## src/rtl/coreriscv_axi4_tile_link_queued_enqueuer.sv

```systemverilog
// Queued TileLink client enqueuer.
// This block sits between the L1 client port and the TileLink-to-AXI4 converter.
// The acquire and release channels (inner->outer) and the grant channel
// (outer->inner) each pass through their own FIFO. Each FIFO depth is set
// separately. Probe and finish are combinational wires.
//
// Ports (top):
//   clk, reset                       clock, asynchronous active-low reset
//   io_{inner,outer}_acquire_*       acquire  inner -> outer, ACQ_W bits
//   io_{inner,outer}_release_*       release  inner -> outer, REL_W bits
//   io_{outer,inner}_grant_*         grant    outer -> inner, GNT_W bits
//   io_{outer,inner}_probe_*         probe    outer -> inner, 28 bits, wires
//   io_{inner,outer}_finish_*        finish   inner -> outer, 2 bits, wires
//   io_{acq,rel,gnt}_count           queue occupancy (debug)

// Single channel queue. It is a circular buffer with a separate occupancy counter.
// DEPTH == 0 turns the queue into plain wires.
module coreriscv_axi4_tile_link_queued_enqueuer_queue #(
    parameter int W     = 8,
    parameter int DEPTH = 2,
    parameter int FLOW  = 0,
    parameter int CW    = 2
) (
    input  logic          clk,
    input  logic          rst_n,
    input  logic          enq_valid_i,
    output logic          enq_ready_o,
    input  logic [W-1:0]  enq_bits_i,
    output logic          deq_valid_o,
    input  logic          deq_ready_i,
    output logic [W-1:0]  deq_bits_o,
    output logic [CW-1:0] count_o
);
    if (DEPTH == 0) begin : g_wire
        logic unused_clk_rst;
        assign unused_clk_rst = clk & rst_n;
        assign enq_ready_o    = deq_ready_i;
        assign deq_valid_o    = enq_valid_i;
        assign deq_bits_o     = enq_bits_i;
        assign count_o        = '0;
    end else begin : g_fifo
        localparam int            PW   = (DEPTH > 1) ? $clog2(DEPTH) : 1;
        localparam logic [CW-1:0] FULL = CW'(DEPTH);
        localparam logic [PW-1:0] LAST = PW'(DEPTH - 1);

        logic [W-1:0]  mem_q [DEPTH];
        logic [PW-1:0] wr_ptr_q, wr_ptr_d, rd_ptr_q, rd_ptr_d;
        logic [CW-1:0] count_q, count_d;
        logic          empty, bypass, enq_fire, deq_fire;

        assign empty = (count_q == '0);
        // The ready signal depends only on the registered count. A dequeue on a full
        // queue therefore frees the slot in the next cycle. There is no
        // combinational path from the outer ready to the inner ready.
        assign enq_ready_o = (count_q != FULL);
        assign deq_valid_o = !empty || ((FLOW != 0) && enq_valid_i);
        assign deq_bits_o  = ((FLOW != 0) && empty) ? enq_bits_i : mem_q[rd_ptr_q];

        // In flow mode, a beat that arrives at an empty queue is taken directly
        // by the consumer. That beat does not touch the storage.
        assign bypass   = (FLOW != 0) && empty && enq_valid_i && deq_ready_i;
        assign enq_fire = enq_valid_i && enq_ready_o && !bypass;
        assign deq_fire = deq_ready_i && !empty;

        always_comb begin
            wr_ptr_d = wr_ptr_q;
            rd_ptr_d = rd_ptr_q;
            count_d  = count_q;
            if (enq_fire) wr_ptr_d = (wr_ptr_q == LAST) ? '0 : wr_ptr_q + 1'b1;
            if (deq_fire) rd_ptr_d = (rd_ptr_q == LAST) ? '0 : rd_ptr_q + 1'b1;
            if (enq_fire && !deq_fire)      count_d = count_q + 1'b1;
            else if (!enq_fire && deq_fire) count_d = count_q - 1'b1;
        end

        always_ff @(posedge clk or negedge rst_n) begin
            if (!rst_n) begin
                wr_ptr_q <= '0;
                rd_ptr_q <= '0;
                count_q  <= '0;
            end else begin
                wr_ptr_q <= wr_ptr_d;
                rd_ptr_q <= rd_ptr_d;
                count_q  <= count_d;
            end
        end

        // The data array has no reset. Reset drops its contents by clearing the count.
        always_ff @(posedge clk) begin
            if (enq_fire) mem_q[wr_ptr_q] <= enq_bits_i;
        end

        assign count_o = count_q;
    end
endmodule

module coreriscv_axi4_tile_link_queued_enqueuer #(
    parameter  int DATA_W    = 64,
    parameter  int ACQ_DEPTH = 2,
    parameter  int REL_DEPTH = 2,
    parameter  int GNT_DEPTH = 2,
    parameter  int FLOW      = 0,
    localparam int ACQ_W     = 47 + DATA_W,
    localparam int REL_W     = 35 + DATA_W,
    localparam int GNT_W     = 12 + DATA_W,
    localparam int ACQ_CW    = (ACQ_DEPTH > 0) ? $clog2(ACQ_DEPTH + 1) : 1,
    localparam int REL_CW    = (REL_DEPTH > 0) ? $clog2(REL_DEPTH + 1) : 1,
    localparam int GNT_CW    = (GNT_DEPTH > 0) ? $clog2(GNT_DEPTH + 1) : 1
) (
    input  logic              clk,
    input  logic              reset,
    input  logic              io_inner_acquire_valid,
    output logic              io_inner_acquire_ready,
    input  logic [ACQ_W-1:0]  io_inner_acquire_bits,
    output logic              io_outer_acquire_valid,
    input  logic              io_outer_acquire_ready,
    output logic [ACQ_W-1:0]  io_outer_acquire_bits,
    input  logic              io_inner_release_valid,
    output logic              io_inner_release_ready,
    input  logic [REL_W-1:0]  io_inner_release_bits,
    output logic              io_outer_release_valid,
    input  logic              io_outer_release_ready,
    output logic [REL_W-1:0]  io_outer_release_bits,
    input  logic              io_outer_grant_valid,
    output logic              io_outer_grant_ready,
    input  logic [GNT_W-1:0]  io_outer_grant_bits,
    output logic              io_inner_grant_valid,
    input  logic              io_inner_grant_ready,
    output logic [GNT_W-1:0]  io_inner_grant_bits,
    input  logic              io_outer_probe_valid,
    output logic              io_outer_probe_ready,
    input  logic [27:0]       io_outer_probe_bits,
    output logic              io_inner_probe_valid,
    input  logic              io_inner_probe_ready,
    output logic [27:0]       io_inner_probe_bits,
    input  logic              io_inner_finish_valid,
    output logic              io_inner_finish_ready,
    input  logic [1:0]        io_inner_finish_bits,
    output logic              io_outer_finish_valid,
    input  logic              io_outer_finish_ready,
    output logic [1:0]        io_outer_finish_bits,
    output logic [ACQ_CW-1:0] io_acq_count,
    output logic [REL_CW-1:0] io_rel_count,
    output logic [GNT_CW-1:0] io_gnt_count
);
    coreriscv_axi4_tile_link_queued_enqueuer_queue #(
        .W(ACQ_W), .DEPTH(ACQ_DEPTH), .FLOW(FLOW), .CW(ACQ_CW)
    ) u_acq_q (
        .clk(clk), .rst_n(reset),
        .enq_valid_i(io_inner_acquire_valid), .enq_ready_o(io_inner_acquire_ready),
        .enq_bits_i(io_inner_acquire_bits),
        .deq_valid_o(io_outer_acquire_valid), .deq_ready_i(io_outer_acquire_ready),
        .deq_bits_o(io_outer_acquire_bits), .count_o(io_acq_count)
    );

    coreriscv_axi4_tile_link_queued_enqueuer_queue #(
        .W(REL_W), .DEPTH(REL_DEPTH), .FLOW(FLOW), .CW(REL_CW)
    ) u_rel_q (
        .clk(clk), .rst_n(reset),
        .enq_valid_i(io_inner_release_valid), .enq_ready_o(io_inner_release_ready),
        .enq_bits_i(io_inner_release_bits),
        .deq_valid_o(io_outer_release_valid), .deq_ready_i(io_outer_release_ready),
        .deq_bits_o(io_outer_release_bits), .count_o(io_rel_count)
    );

    coreriscv_axi4_tile_link_queued_enqueuer_queue #(
        .W(GNT_W), .DEPTH(GNT_DEPTH), .FLOW(FLOW), .CW(GNT_CW)
    ) u_gnt_q (
        .clk(clk), .rst_n(reset),
        .enq_valid_i(io_outer_grant_valid), .enq_ready_o(io_outer_grant_ready),
        .enq_bits_i(io_outer_grant_bits),
        .deq_valid_o(io_inner_grant_valid), .deq_ready_i(io_inner_grant_ready),
        .deq_bits_o(io_inner_grant_bits), .count_o(io_gnt_count)
    );

    assign io_inner_probe_valid  = io_outer_probe_valid;
    assign io_inner_probe_bits   = io_outer_probe_bits;
    assign io_outer_probe_ready  = io_inner_probe_ready;
    assign io_outer_finish_valid = io_inner_finish_valid;
    assign io_outer_finish_bits  = io_inner_finish_bits;
    assign io_inner_finish_ready = io_outer_finish_ready;
endmodule

```

## config.mk

```make
export PLATFORM = ihp-sg13g2
export DESIGN_NAME = coreriscv_axi4_tile_link_queued_enqueuer
export DESIGN_NICKNAME = d
export VERILOG_FILES = /design/src/rtl/coreriscv_axi4_tile_link_queued_enqueuer.sv
export SDC_FILE = /design/constraint.sdc
export NUM_CORES = 1
export LEC_CHECK = 0
export BUFFER_PORTS_ARGS = -buffer_cell sg13g2_buf_2
export CORE_MARGIN = 22
export CORE_UTILIZATION = 58
export CTS_CLUSTER_DIAMETER = 100
export DETAILED_ROUTE_END_ITERATION = 16
export PLACE_DENSITY = 0.93
export SLEW_MARGIN = 20
export SYNTH_ARGS = -nofsm -noshare
export SYNTH_HDL_FRONTEND = slang
export SYNTH_SLANG_ARGS = --single-unit
```

## constraint.sdc

```tcl
create_clock -name clk -period 1.55 [get_ports clk]
set_input_delay 0.0775 -clock clk [delete_from_list [all_inputs] [get_ports clk]]
set_output_delay 0.0775 -clock clk [all_outputs]
set_load 0.005 [all_outputs]
```

---- After elaboration in Yosys (flattened, before gate mapping) ----
Memory sizes are Yosys's and may differ from the RTL's.
Index checks and enable logic that the tools add are counted.
storage, ports and cells
  memories kept ........................... 3
  RAM bits ................................ 572
  output and inout bits ................... 332
  flip-flop bits (word level) ............. 12
  input port bits ......................... 328
cells by class
  muxes and demuxes ....................... 18
  equality and inequality tests ........... 3
  reductions and logical operators ........ 27
  add/subtract/negate cells ............... 12
memory list
  name                  words  bits a word  rd ports  clocked after memory_dff  wr ports  RTL line  RTL
  u_acq_q.g_fifo.mem_q  2      111          1         0                         1         46        logic [W-1:0] mem_q [DEPTH];
  u_rel_q.g_fifo.mem_q  2      99           1         0                         1         46
  u_gnt_q.g_fifo.mem_q  2      76           1         0                         1         46
operators with widths
  operator                                          number
  logical AND 1 bit                                 12
  two-way mux 1 bit                                 12
  two-way mux 2 bit                                 6
  logical NOT 1 bit                                 9
  adder 1 bit, second input constant                6
  adder 2 x 1 -> 2 bit, second input constant       3
  logical NOT 2 bit                                 3
  inequality test 2 bit, second input constant      3
  nonzero test 2 bit                                3
  subtractor 2 x 1 -> 2 bit, second input constant  3

---- Depth between registers and ports, before layout ----
Gate-level depths: netlist of the first run.
  depth in word-level cells ............... 6
  gate-level depth with buffers ........... 8
  gate-level depth less buffers ........... 4

---- Modules after synthesis ----
A second synthesis of the first run with hierarchy kept.
second synthesis, totals
  cells, all modules ...................... 1641
  area total of the unflattened synthesis .. 47491.9 um^2
by module, submodules not included
  module                                                     cells an instance  area each (um^2)  times used
  coreriscv_axi4_tile_link_queued_enqueuer_queue at u_acq_q  620                18283.7           1
  coreriscv_axi4_tile_link_queued_enqueuer_queue at u_rel_q  554                16222.6           1
  coreriscv_axi4_tile_link_queued_enqueuer_queue at u_gnt_q  433                12738.9           1
  coreriscv_axi4_tile_link_queued_enqueuer                   34                 246.8             1

---- Worst setup path after synthesis of the first run ----
Ideal clock, no wire load.
  path kind ............................... register -> register
  start ................................... register u_rel_q.g_fifo.count_q[1] (netlist: u_rel_q.count_o[1])
  end ..................................... memory u_rel_q.g_fifo.mem_q[1][10] (netlist name)
  cell stages (with the launch flop) ...... 9
  setup time .............................. 0.122 ns
  period minus slack after synthesis ...... 1.070 ns
  slack ................................... 0.480 ns
  buffers on the path ..................... 4
  data arrival time ....................... 0.948 ns
  path through ............................ dfrbpq_1 -> buf_8 -> nor2b_2 -> inv_4 -> and3_2 -> buf_4 -> buf_16 -> buf_16 -> mux2_1
between the ends
  longest elaborated chain between the ends .. 4
ends and longest elaborated chain
  item                                     RTL line  RTL
  from (decl)                              48        logic [CW-1:0] count_q, count_d;
  from (signal assigned)                   83        count_q <= count_d;
  inequality test 2 bit                    55        assign enq_ready_o = (count_q != FULL);
  named net io_inner_release_ready         118       output logic io_inner_release_ready,
  logical AND 1 bit                        62        assign enq_fire = enq_valid_i && enq_ready_o && !bypass;
  two-way mux 1 bit                        89        if (enq_fire) mem_q[wr_ptr_q] <= enq_bits_i;
  two-way mux 1 bit (implied by the code)  89
  to (decl)                                46
The timed path passes the listed nets, and every way through them passes these cells.

---- Worst setup path after layout of the first run ----
  start ................................... register u_rel_q.g_fifo.count_q[1] (netlist: u_rel_q.count_o[1])
  end ..................................... memory u_rel_q.g_fifo.mem_q[1][70] (netlist name)
between the ends
  longest elaborated chain between the ends .. 4
ends and longest elaborated chain
  item                                     RTL line
  inequality test 2 bit                    55
  logical AND 1 bit                        62
  two-way mux 1 bit                        89
  two-way mux 1 bit (implied by the code)  89
No other way between the ends.

==> results of run 1 <==
## repair_timing
| action | 4_1_cts | 5_1_grt |
|---|---|---|
| endpoints found under the hold margin | 587 | 0 |
| hold buffers | 294 | 0 |
| resized for setup | 0 | 7 |
| setup endpoints to repair | 0 | 36 |
## sequential cells by signal (all words and copies together), names as in the netlist, 2 cells and up
name,flops
u_acq_q.count_o,2
u_acq_q.g_fifo.mem_q,222
u_gnt_q.g_fifo.mem_q,152
u_gnt_q.count_o,2
u_rel_q.g_fifo.mem_q,198
u_rel_q.count_o,2
## cells by family after synthesis
group / after synthesis / share of synthesized area (%)
AOI/OAI and AO/OA: 15 / 0.287
muxes: 858 / 32.8
other: 1 / 0.0153
xor gates and xnor gates: 6 / 0.184
DFF: 584 / 60.3
buffers and inverters: 153 / 5.72
and+or+nand+nor: 33 / 0.688
## how the worst max path moves through the flow
stage                                         from                                    end  slack [ns]  depth (start not counted)
2_1_floorplan       u_rel_q.count_o[1]$_DFFE_PN0P_  u_rel_q.g_fifo.mem_q[1][10]$_DFFE_PP_        0.48                          8
3_3_place_gp        u_acq_q.count_o[1]$_DFFE_PN0P_  u_acq_q.g_fifo.mem_q[0][42]$_DFFE_PP_        0.29                          5
3_5_place_dp        u_acq_q.count_o[1]$_DFFE_PN0P_  u_acq_q.g_fifo.mem_q[1][94]$_DFFE_PP_        0.12                          7
4_1_cts        u_rel_q.g_fifo.rd_ptr_q$_DFFE_PN0P_              io_outer_release_bits[29]        0.01                          4
5_1_grt        u_gnt_q.g_fifo.rd_ptr_q$_DFFE_PN0P_                io_inner_grant_bits[60]        0.02                          4
6_report            u_rel_q.count_o[1]$_DFFE_PN0P_  u_rel_q.g_fifo.mem_q[1][70]$_DFFE_PP_        0.11                          7
## power groups by stage
| stage | logic, W | registers [W] | clock network [W] |
|---|---|---|---|
| after floorplan | 0.0131 | 0.0324 | 0 |
| after global placement | 0.0194 | 0.0331 | 0 |
| after detailed placement | 0.0198 | 0.0336 | 0 |
| after CTS | 0.0208 | 0.0336 | 0.0137 |
| after global routing | 0.0229 | 0.0346 | 0.0145 |
| final | 0.0217 | 0.0342 | 0.0141 |
## layer usage
| metal | track usage, % | vias to the layer above | part of all wire (%) |
|---|---|---|---|
| Metal1 | - | 8934 | - |
| Metal3 | 19.7 | 1163 | 36 |
| Metal5 | 0 | - | 0.044 |
| Metal4 | 2.61 | 12 | 9.1 |
| Metal2 | 44.3 | 10168 | 55 |
## synth_stat cells
| master | count |
|---|---|
| mux2_1 | 858 |
| or2_1 | 3 |
| buf_4 | 16 |
| and3_2 | 3 |
| buf_8 | 32 |
| o21ai_1 | 6 |
| and2_1 | 3 |
| nor3_2 | 3 |
| buf_1 | 49 |
| nand2_1 | 6 |
| nor2b_1 | 3 |
| a21oi_1 | 9 |
| nor2b_2 | 3 |
| dfrbpq_1 | 584 |
| inv_4 | 3 |
| buf_2 | 26 |
| nand3_1 | 3 |
| xnor2_1 | 6 |
| buf_16 | 24 |
| tiehi | 1 |
| nor2_1 | 3 |
| nand2b_1 | 3 |
| inv_1 | 3 |
## worst max-delay path, delay by kind of cell, from the launching register on
| kind | cells | cell delay (ns) |
|---|---|---|
| DFF | 1 | 0.21 |
| and+or+nand+nor | 2 | 0.36 |
| muxes | 1 | 0.22 |
| buffers and inverters | 4 | 0.51 |
## cell type report
type | instances | area (sq um) | area share, %
flip-flops and latches | 584 | 28600 | 43.9
clock buffers | 97 | 4400 | 6.74
repair buffers | 1054 | 11900 | 18.2
clock inverters | 2 | 21.8 | 0.0334
inverters | 6 | 49.0 | 0.0751
tie cells | 572 | 4150 | 6.36
multi-input cells | 912 | 16100 | 24.7
## per-stage QoR
stage          util (%)  setup WS [ns]  cells  power [W]  area, sq um
2_1_floorplan         -          0.480   2221     0.0455        51600
3_3_place_gp       69.2          0.288   2832     0.0525        56000
3_5_place_dp       69.2          0.123   2834     0.0535        56000
4_1_cts            80.6         0.0110   3227     0.0681        65200
5_1_grt            80.6         0.0212   3227     0.0721        65200
6_report           80.6          0.110   3227     0.0700        65200
==> metrics.txt, run 1 <==
outcome=complete, but fails checks; share of power burned in registers=48.9%; reg-to-reg endpoint=u_rel_q.g_fifo.mem_q[1][70]$_DFFE_PP_; crit start category=flop; Leak Pwr=1720 nW; CTS sink count=584; worst slew pin tran=0.414 ns; Metal3 WL=48.5 mm; number of fill cells in the layout=2285; final hold vios=0; antenna-violating nets left=0; CTS buffer count=91; Worst VDD drop=32900 uV; Synth area leader=dfrbpq_1; Yosys top cell area share=60.3%; Clock Path Buffers=3; global route total overflow=0; crit path capture type=flop; Die W=330 microns; Post-CTS Setup Bufs=0; Initial Utilization=58.6%; MaxCap Viol Count=0; Die Y=330 microns; Hold WS=0.155 ns; PwrDens=1070 mW/mm^2; Final min period=1.44 ns; Period Utilization, post-route=92.9%; CP Data Required Time=1.74 ns; reg2reg path depth=7; sequential fraction of the synthesis area=60.3%; critical path fanouts, max=8; number of vias per cell=6.28; Logic pwr share=31.1%; Clock Skew=0.0140 ns; initial antenna violation count=0; DR WL/cell=42.3 microns; most frequent cells in the layout=mux2_1, buf_2, dfrbpq_1; largest net degree at the start of global routing=17; Metal4 wire length=12.4 mm; vias in the first global route=20580; Rows=75; fmax=0.694 GHz; CTS tree=built; synthesized flop and latch total=584; first-pass GRT wire length=189 mm; startpoint of the worst hold path=io_outer_probe_bits[11]; share of cells above drive strength 1=24.3%; critical-path cell list=nor2b_2 -> inv_4 -> and3_2 -> buf_4 -> buf_2 -> buf_1 -> mux2_1; violated checks=fanout limit; routed vias=20277; max_slew headroom=83.5%; Sw Share=25.1%; HP Class=in2out; max-fanout violation count=1; Internal=0.0524 W; RSZ-0062 raised after global routing=false; Crit-path slowest cell=and3_2; Sw Pwr=0.0176 W; Initial DRT Pass Iterations=5; Die ar.=0.109 sq mm; Reg2Reg Setup Slack=0.11 ns; hold path depth=0; Crit Path Class=reg2reg; H-Tree Depth=4; yosys warns=1; commonest non-fill, non-tap cell in the layout=mux2_1; Final nets=3549; Metal2 Wirelength=75.6 mm; clock network fraction of total power=20.1%; Setup Viol. Count Final=0; Port Buffers=591; core area=0.0810 sq mm; Slew Viols, Final=0; Reg2Reg Launch Point=u_rel_q.count_o[1]$_DFFE_PN0P_; n_diodes=0; Cells after Synth=1650; DP Wirelength=81.8 mm; Clock Latency Late Sink=0.33 ns; Crit path largest cell delay=0.23 ns; Top Ports=660; Synth Area per Inst=28.8 sq um; final wirelength=137 mm; Worst-path clk slew=0.03 ns; post-synthesis cell area=0.0475 sq mm; number of remaining DRC errors=0; Final GP Congestion=0.605; Layout Area Growth over Synthesis=37.5%; Synth area leaders=dfrbpq_1, mux2_1, buf_16; # Taps=0; end of the worst hold path=io_inner_probe_bits[11]; initial drt markers=1877; Data arrival, critical path=1.63 ns; Netlist cell types=23; setup TNS=0 ns; GRT Total Usage=15.9%; CTS Root Cell=buf_16
Power figures use the tool's default switching activity.
==> run 2, diff against run 1 <==
clock period = 1.76 ns   (was 1.55 ns; I/O delays follow)
==> metrics.txt, run 2 (synthesis gave the netlist of run 1 again) <==
Crit path top cell by count=buf_2; Initial DRT Pass Iterations=5 (unchanged); Clock Skew=0.00956 ns (-0.00445 ns); routed vias=20237 (-0.20%); top flop regs=u_acq_q.g_fifo.mem_q (222), u_rel_q.g_fifo.mem_q (198), u_gnt_q.g_fifo.mem_q (152); commonest non-fill, non-tap cell in the layout=mux2_1; Logic pwr share=30.9% (-0.2 points); Crit Path Class=reg2out; final std cell area, no fill=0.0650 sq mm (-0.43%); Internal=0.0460 W (-12%); HP Class=in2out; setup ws final=0.128 ns (+0.0179 ns); Final min period=1.63 ns; PwrDens=943 mW/mm^2 (-12%); Clock Latency Late Sink=0.32 ns (about the same); global route total overflow=0 (unchanged); worst slew pin tran=0.489 ns (+0.0753 ns); Data arrival, critical path=1.54 ns (-0.09 ns); final hold vios=0 (unchanged); initial antenna violation count=1 (+1); clock network fraction of total power=20.1% (about the same); DR WL/cell=41.9 microns (-0.88%); Initial Utilization=58.6% (unchanged); first-pass GRT wire length=188 mm (-0.65%); Final Util=80.2% (-0.35 points); largest net degree at the start of global routing=17 (unchanged); CTS tree=built; antenna-violating nets left=0 (unchanged); number of remaining DRC errors=0 (unchanged); final wirelength=135 mm (-1.2%); critical-path cell list=buf_2 -> buf_1 -> mux2_1 -> buf_2; CTS buffer count=90 (-1.1%); post_cts resized=0 (unchanged); share of power burned in registers=49.0% (about the same); Pwr Total=0.0613 W (-12%); RSZ-0062 raised after global routing=false; Worst VDD drop=13200 uV (-60%); Sequential Area=0.0286 sq mm (about the same); Port Buffers=591 (unchanged); n_diodes=0 (unchanged); max-fanout violation count=1 (unchanged); setup TNS=0 ns (unchanged); outcome=complete, but fails checks; worst slack, placed=0.241 ns (+0.117 ns); initial drt markers=1576 (-16%); largest reg by FF count=u_acq_q.g_fifo.mem_q; number of fill cells in the layout=2300 (+0.66%); Sw Share=25.0% (-0.16 points); Final nets=3540 (-0.25%); Top Ports=660 (unchanged); CTS sink count=584 (unchanged); Crit path largest cell delay=0.33 ns (+0.10 ns); fmax=0.613 GHz; crit start category=flop; GRT Total Usage=15.7% (-0.23 points); number of vias per cell=6.29 (+0.11%); Layout Area Growth over Synthesis=36.9%; MaxCap Viol Count=0 (unchanged); DP Wirelength=81.6 mm (-0.34%); Sw Pwr=0.0153 W (-13%); crit path capture type=primary output; Die Y=330 microns (unchanged); violated checks=fanout limit; vias in the first global route=20628 (+0.23%); Final GP Congestion=0.611 (+1.1%); Die ar.=0.109 sq mm (unchanged); max FFs per register=222 (unchanged); Die W=330 microns (unchanged); Leak Pwr=1720 nW (+0.14%); Setup Viol. Count Final=0 (unchanged); share of cells above drive strength 1=23.6% (-0.70 points); max_slew headroom=80.5% (-3.0 points); Period Utilization, post-route=92.7%; Worst-path clk slew=0.02 ns (about the same); CP Data Required Time=1.67 ns (-0.07 ns); # Taps=0 (unchanged); Slew Viols, Final=0 (unchanged); Clock Path Buffers=3 (unchanged); Crit-path slowest cell=dfrbpq_1; Rows=75 (unchanged); multi-input logic area=0.0161 sq mm (unchanged); most frequent cells in the layout=mux2_1, buf_2, dfrbpq_1; H-Tree Depth=4 (unchanged); core area=0.0810 sq mm (unchanged); CTS Root Cell=buf_16; critical path fanouts, max=8 (unchanged); Placed Area=0.0558 sq mm (-0.44%)
run 2: cell types whose count changed in the layout (fill, tap and decap cells not counted):
cell,delta
buf_1,+14
buf_2,-11
buf_8,-11
dfrbpq_1,+1
dfrbpq_2,-1
inv_4,-2
run 2: worst paths after layout:
| check | start | to | slack, ns | cells after the start |
|---|---|---|---|---|
| hold reg to reg | u_gnt_q.g_fifo.wr_ptr_q$_DFFE_PN0P_ | u_gnt_q.g_fifo.wr_ptr_q$_DFFE_PN0P_ | 0.30 | 1 |
| setup reg to reg | u_acq_q.count_o[1]$_DFFE_PN0P_ | u_acq_q.g_fifo.mem_q[0][4]$_DFFE_PP_ | 0.22 | 6 |
| hold / removal | io_outer_probe_bits[11] | io_inner_probe_bits[11] | 0.18 | 0 |
| max in group asynchronous | reset | u_gnt_q.g_fifo.rd_ptr_q$_DFFE_PN0P_ | 1.04 | 3 |
| min in group asynchronous | reset | u_acq_q.g_fifo.rd_ptr_q$_DFFE_PN0P_ | 0.42 | 2 |
| setup / recovery | u_rel_q.g_fifo.rd_ptr_q$_DFFE_PN0P_ | io_outer_release_bits[43] | 0.13 | 4 |
run 2: power groups by stage:
stage,registers [W],clock network [W],logic [W]
after floorplan,0.0285,0,0.0116
after global placement,0.0292,0,0.0169
after detailed placement,0.0296,0,0.0173
after CTS,0.0295,0.0120,0.0180
after global routing,0.0304,0.0127,0.0199
final,0.0301,0.0123,0.0189
run 2: per-stage QoR:
| stage | instances | hold WS [ns] |
|---|---|---|
| after floorplan | 2221 | 0.185 |
| after global placement | 2824 | 0.176 |
| after detailed placement | 2826 | 0.176 |
| after CTS | 3217 | 0.176 |
| after global routing | 3217 | 0.176 |
| final | 3217 | 0.176 |
run 2: metal layers:
metal   track usage (%)  routed length [microns]  vias to the layer above
Metal3             19.7                    48900                     1112
Metal4             2.21                    10700                        2
Metal1                -                        -                     8899
Metal2             43.7                    75200                    10224
Metal5                0                        7                        -
run 2: critical path, delay by kind of cell, from the launching register on:
family                 cells  cell delay, ns
buffers and inverters      3            0.63
multiplexers               1            0.26
flip-flops                 1            0.33
run 2: cell type report:
cell class	instances	share of cell area [%]
Tie cell	572	6.39
Inverter	6	0.0754
Timing Repair Buffer	1046	17.9
Clock buffer	97	6.77
Multi-Input combinational cell	912	24.8
Sequential cell	584	44.0
run 2: repair_timing:
item	CTS	global route
hold endpoints to repair	587	0
hold buffers	294	0
setup buffers	0	0
==> run 3, diff against run 2 <==
BUFFER_PORTS_ARGS = -buffer_cell sg13g2_buf_1   (was -buffer_cell sg13g2_buf_2)
CORE_UTILIZATION = 54   (was 58)
PLACE_DENSITY = 0.88   (was 0.93)
clock period = 1.6 ns   (was 1.76 ns; I/O delays follow)
==> metrics.txt, run 3 (synthesis gave the netlist of run 1 again) <==
H-Tree Depth=4 (unchanged); startpoint of the worst hold path=io_outer_probe_bits[17]; CTS sink count=584 (unchanged); max-fanout violation count=1 (unchanged); commonest non-fill, non-tap cell in the layout=mux2_1; outcome=complete, but fails checks; Metal2 Wirelength=69.5 mm (-7.6%); Period Utilization, post-route=90.5%; number of fill cells in the layout=2944 (+28%); initial drt markers=1607 (+2.0%); Final min period=1.45 ns; DP Wirelength=79.4 mm (-2.6%); initial antenna violation count=1 (unchanged); Placed Area=0.0549 sq mm (-1.5%); Hold WS=0.160 ns (-0.0160 ns); Reg2Reg Setup Slack=0.15 ns (-0.07 ns); CTS Root Cell=buf_16; Clock Path Buffers=3 (unchanged); setup TNS=0 ns (unchanged); Clock Latency Late Sink=0.34 ns (+0.02 ns); Die ar.=0.116 sq mm (+6.4%); violated checks=fanout limit; end of the worst hold path=io_inner_probe_bits[17]; Slew Viols, Final=0 (unchanged); Crit-path slowest cell=and3_2; DR WL/cell=38.2 microns (-9.0%); Die W=340 microns (+3.2%); worst slew pin tran=0.294 ns (-0.195 ns); GRT Total Usage=13.6% (-2.1 points); hold path depth=0 (unchanged); PwrDens=1020 mW/mm^2 (+8.3%); share of cells above drive strength 1=5.64% (-18 points); Rows=78 (+4.0%); crit start category=flop; Pwr Total=0.0655 W (+6.9%); critical-path cell list=nor2b_2 -> inv_4 -> and3_2 -> buf_8 -> buf_2 -> buf_4 -> mux2_1; Metal3 WL=45.9 mm (-6.2%); Leak Pwr=2120 nW (+23%); routed vias=19255 (-4.9%); Setup Viol. Count Final=0 (unchanged); Layout Area Growth over Synthesis=35.1%; final wirelength=123 mm (-8.8%); final hold vios=0 (unchanged); CTS tree=built; global route total overflow=0 (unchanged); number of remaining DRC errors=0 (unchanged); number of vias per cell=5.97 (-5.1%); MaxCap Viol Count=0 (unchanged); reg-to-reg endpoint=u_rel_q.g_fifo.mem_q[1][0]$_DFFE_PP_; largest net degree at the start of global routing=17 (unchanged); first-pass GRT wire length=177 mm (-6.0%); HP Class=in2out; antenna-violating nets left=0 (unchanged); Clock Skew=0.0219 ns (+0.0123 ns); final std cell area, no fill=0.0641 sq mm (-1.3%); # Taps=0 (unchanged); max FFs per register=222 (unchanged); Crit Path Class=reg2reg; CTS buffer count=90 (unchanged); Final Util=73.4% (-6.8 points); n_diodes=0 (unchanged); largest reg by FF count=u_acq_q.g_fifo.mem_q; top flop regs=u_acq_q.g_fifo.mem_q (222), u_rel_q.g_fifo.mem_q (198), u_gnt_q.g_fifo.mem_q (152); Die Y=340 microns (+3.2%); Top Ports=660 (unchanged); fmax=0.691 GHz; Initial Utilization=54.3% (-4.3 points); Worst-path clk slew=0.03 ns (about the same); vias in the first global route=20335 (-1.4%); core area=0.0873 sq mm (+7.8%); RSZ-0062 raised after global routing=false; reg2reg path depth=7 (+1); DR top layer=Metal5; Port Buffers=591 (unchanged); Crit path largest cell delay=0.26 ns (-0.07 ns); Final nets=3548 (+0.23%); Final GP Congestion=0.611 (about the same); Reg2Reg Launch Point=u_rel_q.count_o[1]$_DFFE_PN0P_; Metal4 wire length=7.57 mm (-29%); CP Data Required Time=1.80 ns (+0.13 ns); Worst VDD drop=13700 uV (+3.2%); critical path fanouts, max=8 (unchanged); crit path capture type=flop; most frequent cells in the layout=mux2_1, buf_1, dfrbpq_1; Sequential Area=0.0286 sq mm (about the same); Initial DRT Pass Iterations=4 (-1); multi-input logic area=0.0161 sq mm (unchanged); max_slew headroom=88.3% (+7.8 points); Data arrival, critical path=1.64 ns (+0.10 ns)
==> run 3: cell types whose count changed in the layout (fill, tap and decap cells not counted), sizes merged <==
| cell | change |
|---|---|
| buf | +9 |
| dlygate4sd3 | -1 |
==> run 3: cell type report <==
cell class / instances / share of cell area [%]
multi-input cells: 912 / 25.1
inverters: 6 / 0.0764
clock buffers: 97 / 6.86
flip-flops and latches: 584 / 44.6
repair buffers: 1054 / 16.8
tie cells: 572 / 6.47
==> run 3: how the worst max path moves through the flow <==
| stage | endpoint | depth (start not counted) | startpoint |
|---|---|---|---|
| final | u_rel_q.g_fifo.mem_q[1][0]$_DFFE_PP_ | 7 | u_rel_q.count_o[1]$_DFFE_PN0P_ |
| after global routing | io_outer_acquire_bits[7] | 4 | u_acq_q.g_fifo.rd_ptr_q$_DFFE_PN0P_ |
| after CTS | io_outer_release_bits[41] | 4 | u_rel_q.g_fifo.rd_ptr_q$_DFFE_PN0P_ |
| after detailed placement | u_rel_q.g_fifo.mem_q[1][21]$_DFFE_PP_ | 7 | u_rel_q.count_o[1]$_DFFE_PN0P_ |
| after global placement | u_acq_q.g_fifo.mem_q[1][25]$_DFFE_PP_ | 6 | u_acq_q.count_o[1]$_DFFE_PN0P_ |
| after floorplan | u_rel_q.g_fifo.mem_q[1][10]$_DFFE_PP_ | 8 | u_rel_q.count_o[1]$_DFFE_PN0P_ |
==> run 3: where the power goes <==
group | total [W] | switching [W] | internal [W]
combinational | 0.0192 | 0.00817 | 0.0111
clock | 0.0134 | 0.00460 | 0.00880
sequential | 0.0329 | 0.00309 | 0.0298
total | 0.0655 | 0.0159 | 0.0496
==> run 3: through the flow <==
| step | std cells | setup WS [ns] |
|---|---|---|
| floorplan | 2221 | 0.530 |
| global placement | 2834 | 0.330 |
| detailed placement | 2835 | 0.0929 |
| CTS | 3224 | 0.0324 |
| global route | 3225 | 0.00711 |
| finish | 3225 | 0.152 |
==> run 3: critical path: cells and delay by family (launching register included) <==
kind | cells | cell delay, ns
buffers and inverters | 4 | 0.48
flip-flops | 1 | 0.23
multiplexers | 1 | 0.22
AND/OR/NAND/NOR | 2 | 0.40
==> run 3: metal layers <==
layer | track usage [%] | vias to the layer above
Metal3 | 18.1 | 786
Metal1 | - | 8930
Metal5 | 0.0411 | -
Metal4 | 1.37 | 6
Metal2 | 36.8 | 9533
==> run 3: what timing repair did <==
item	4_1_cts	5_1_grt
setup buffers	0	0
gates resized for setup	1	7
endpoints found under the hold margin	581	4
endpoints found under the setup margin	1	45
hold buffers	292	1
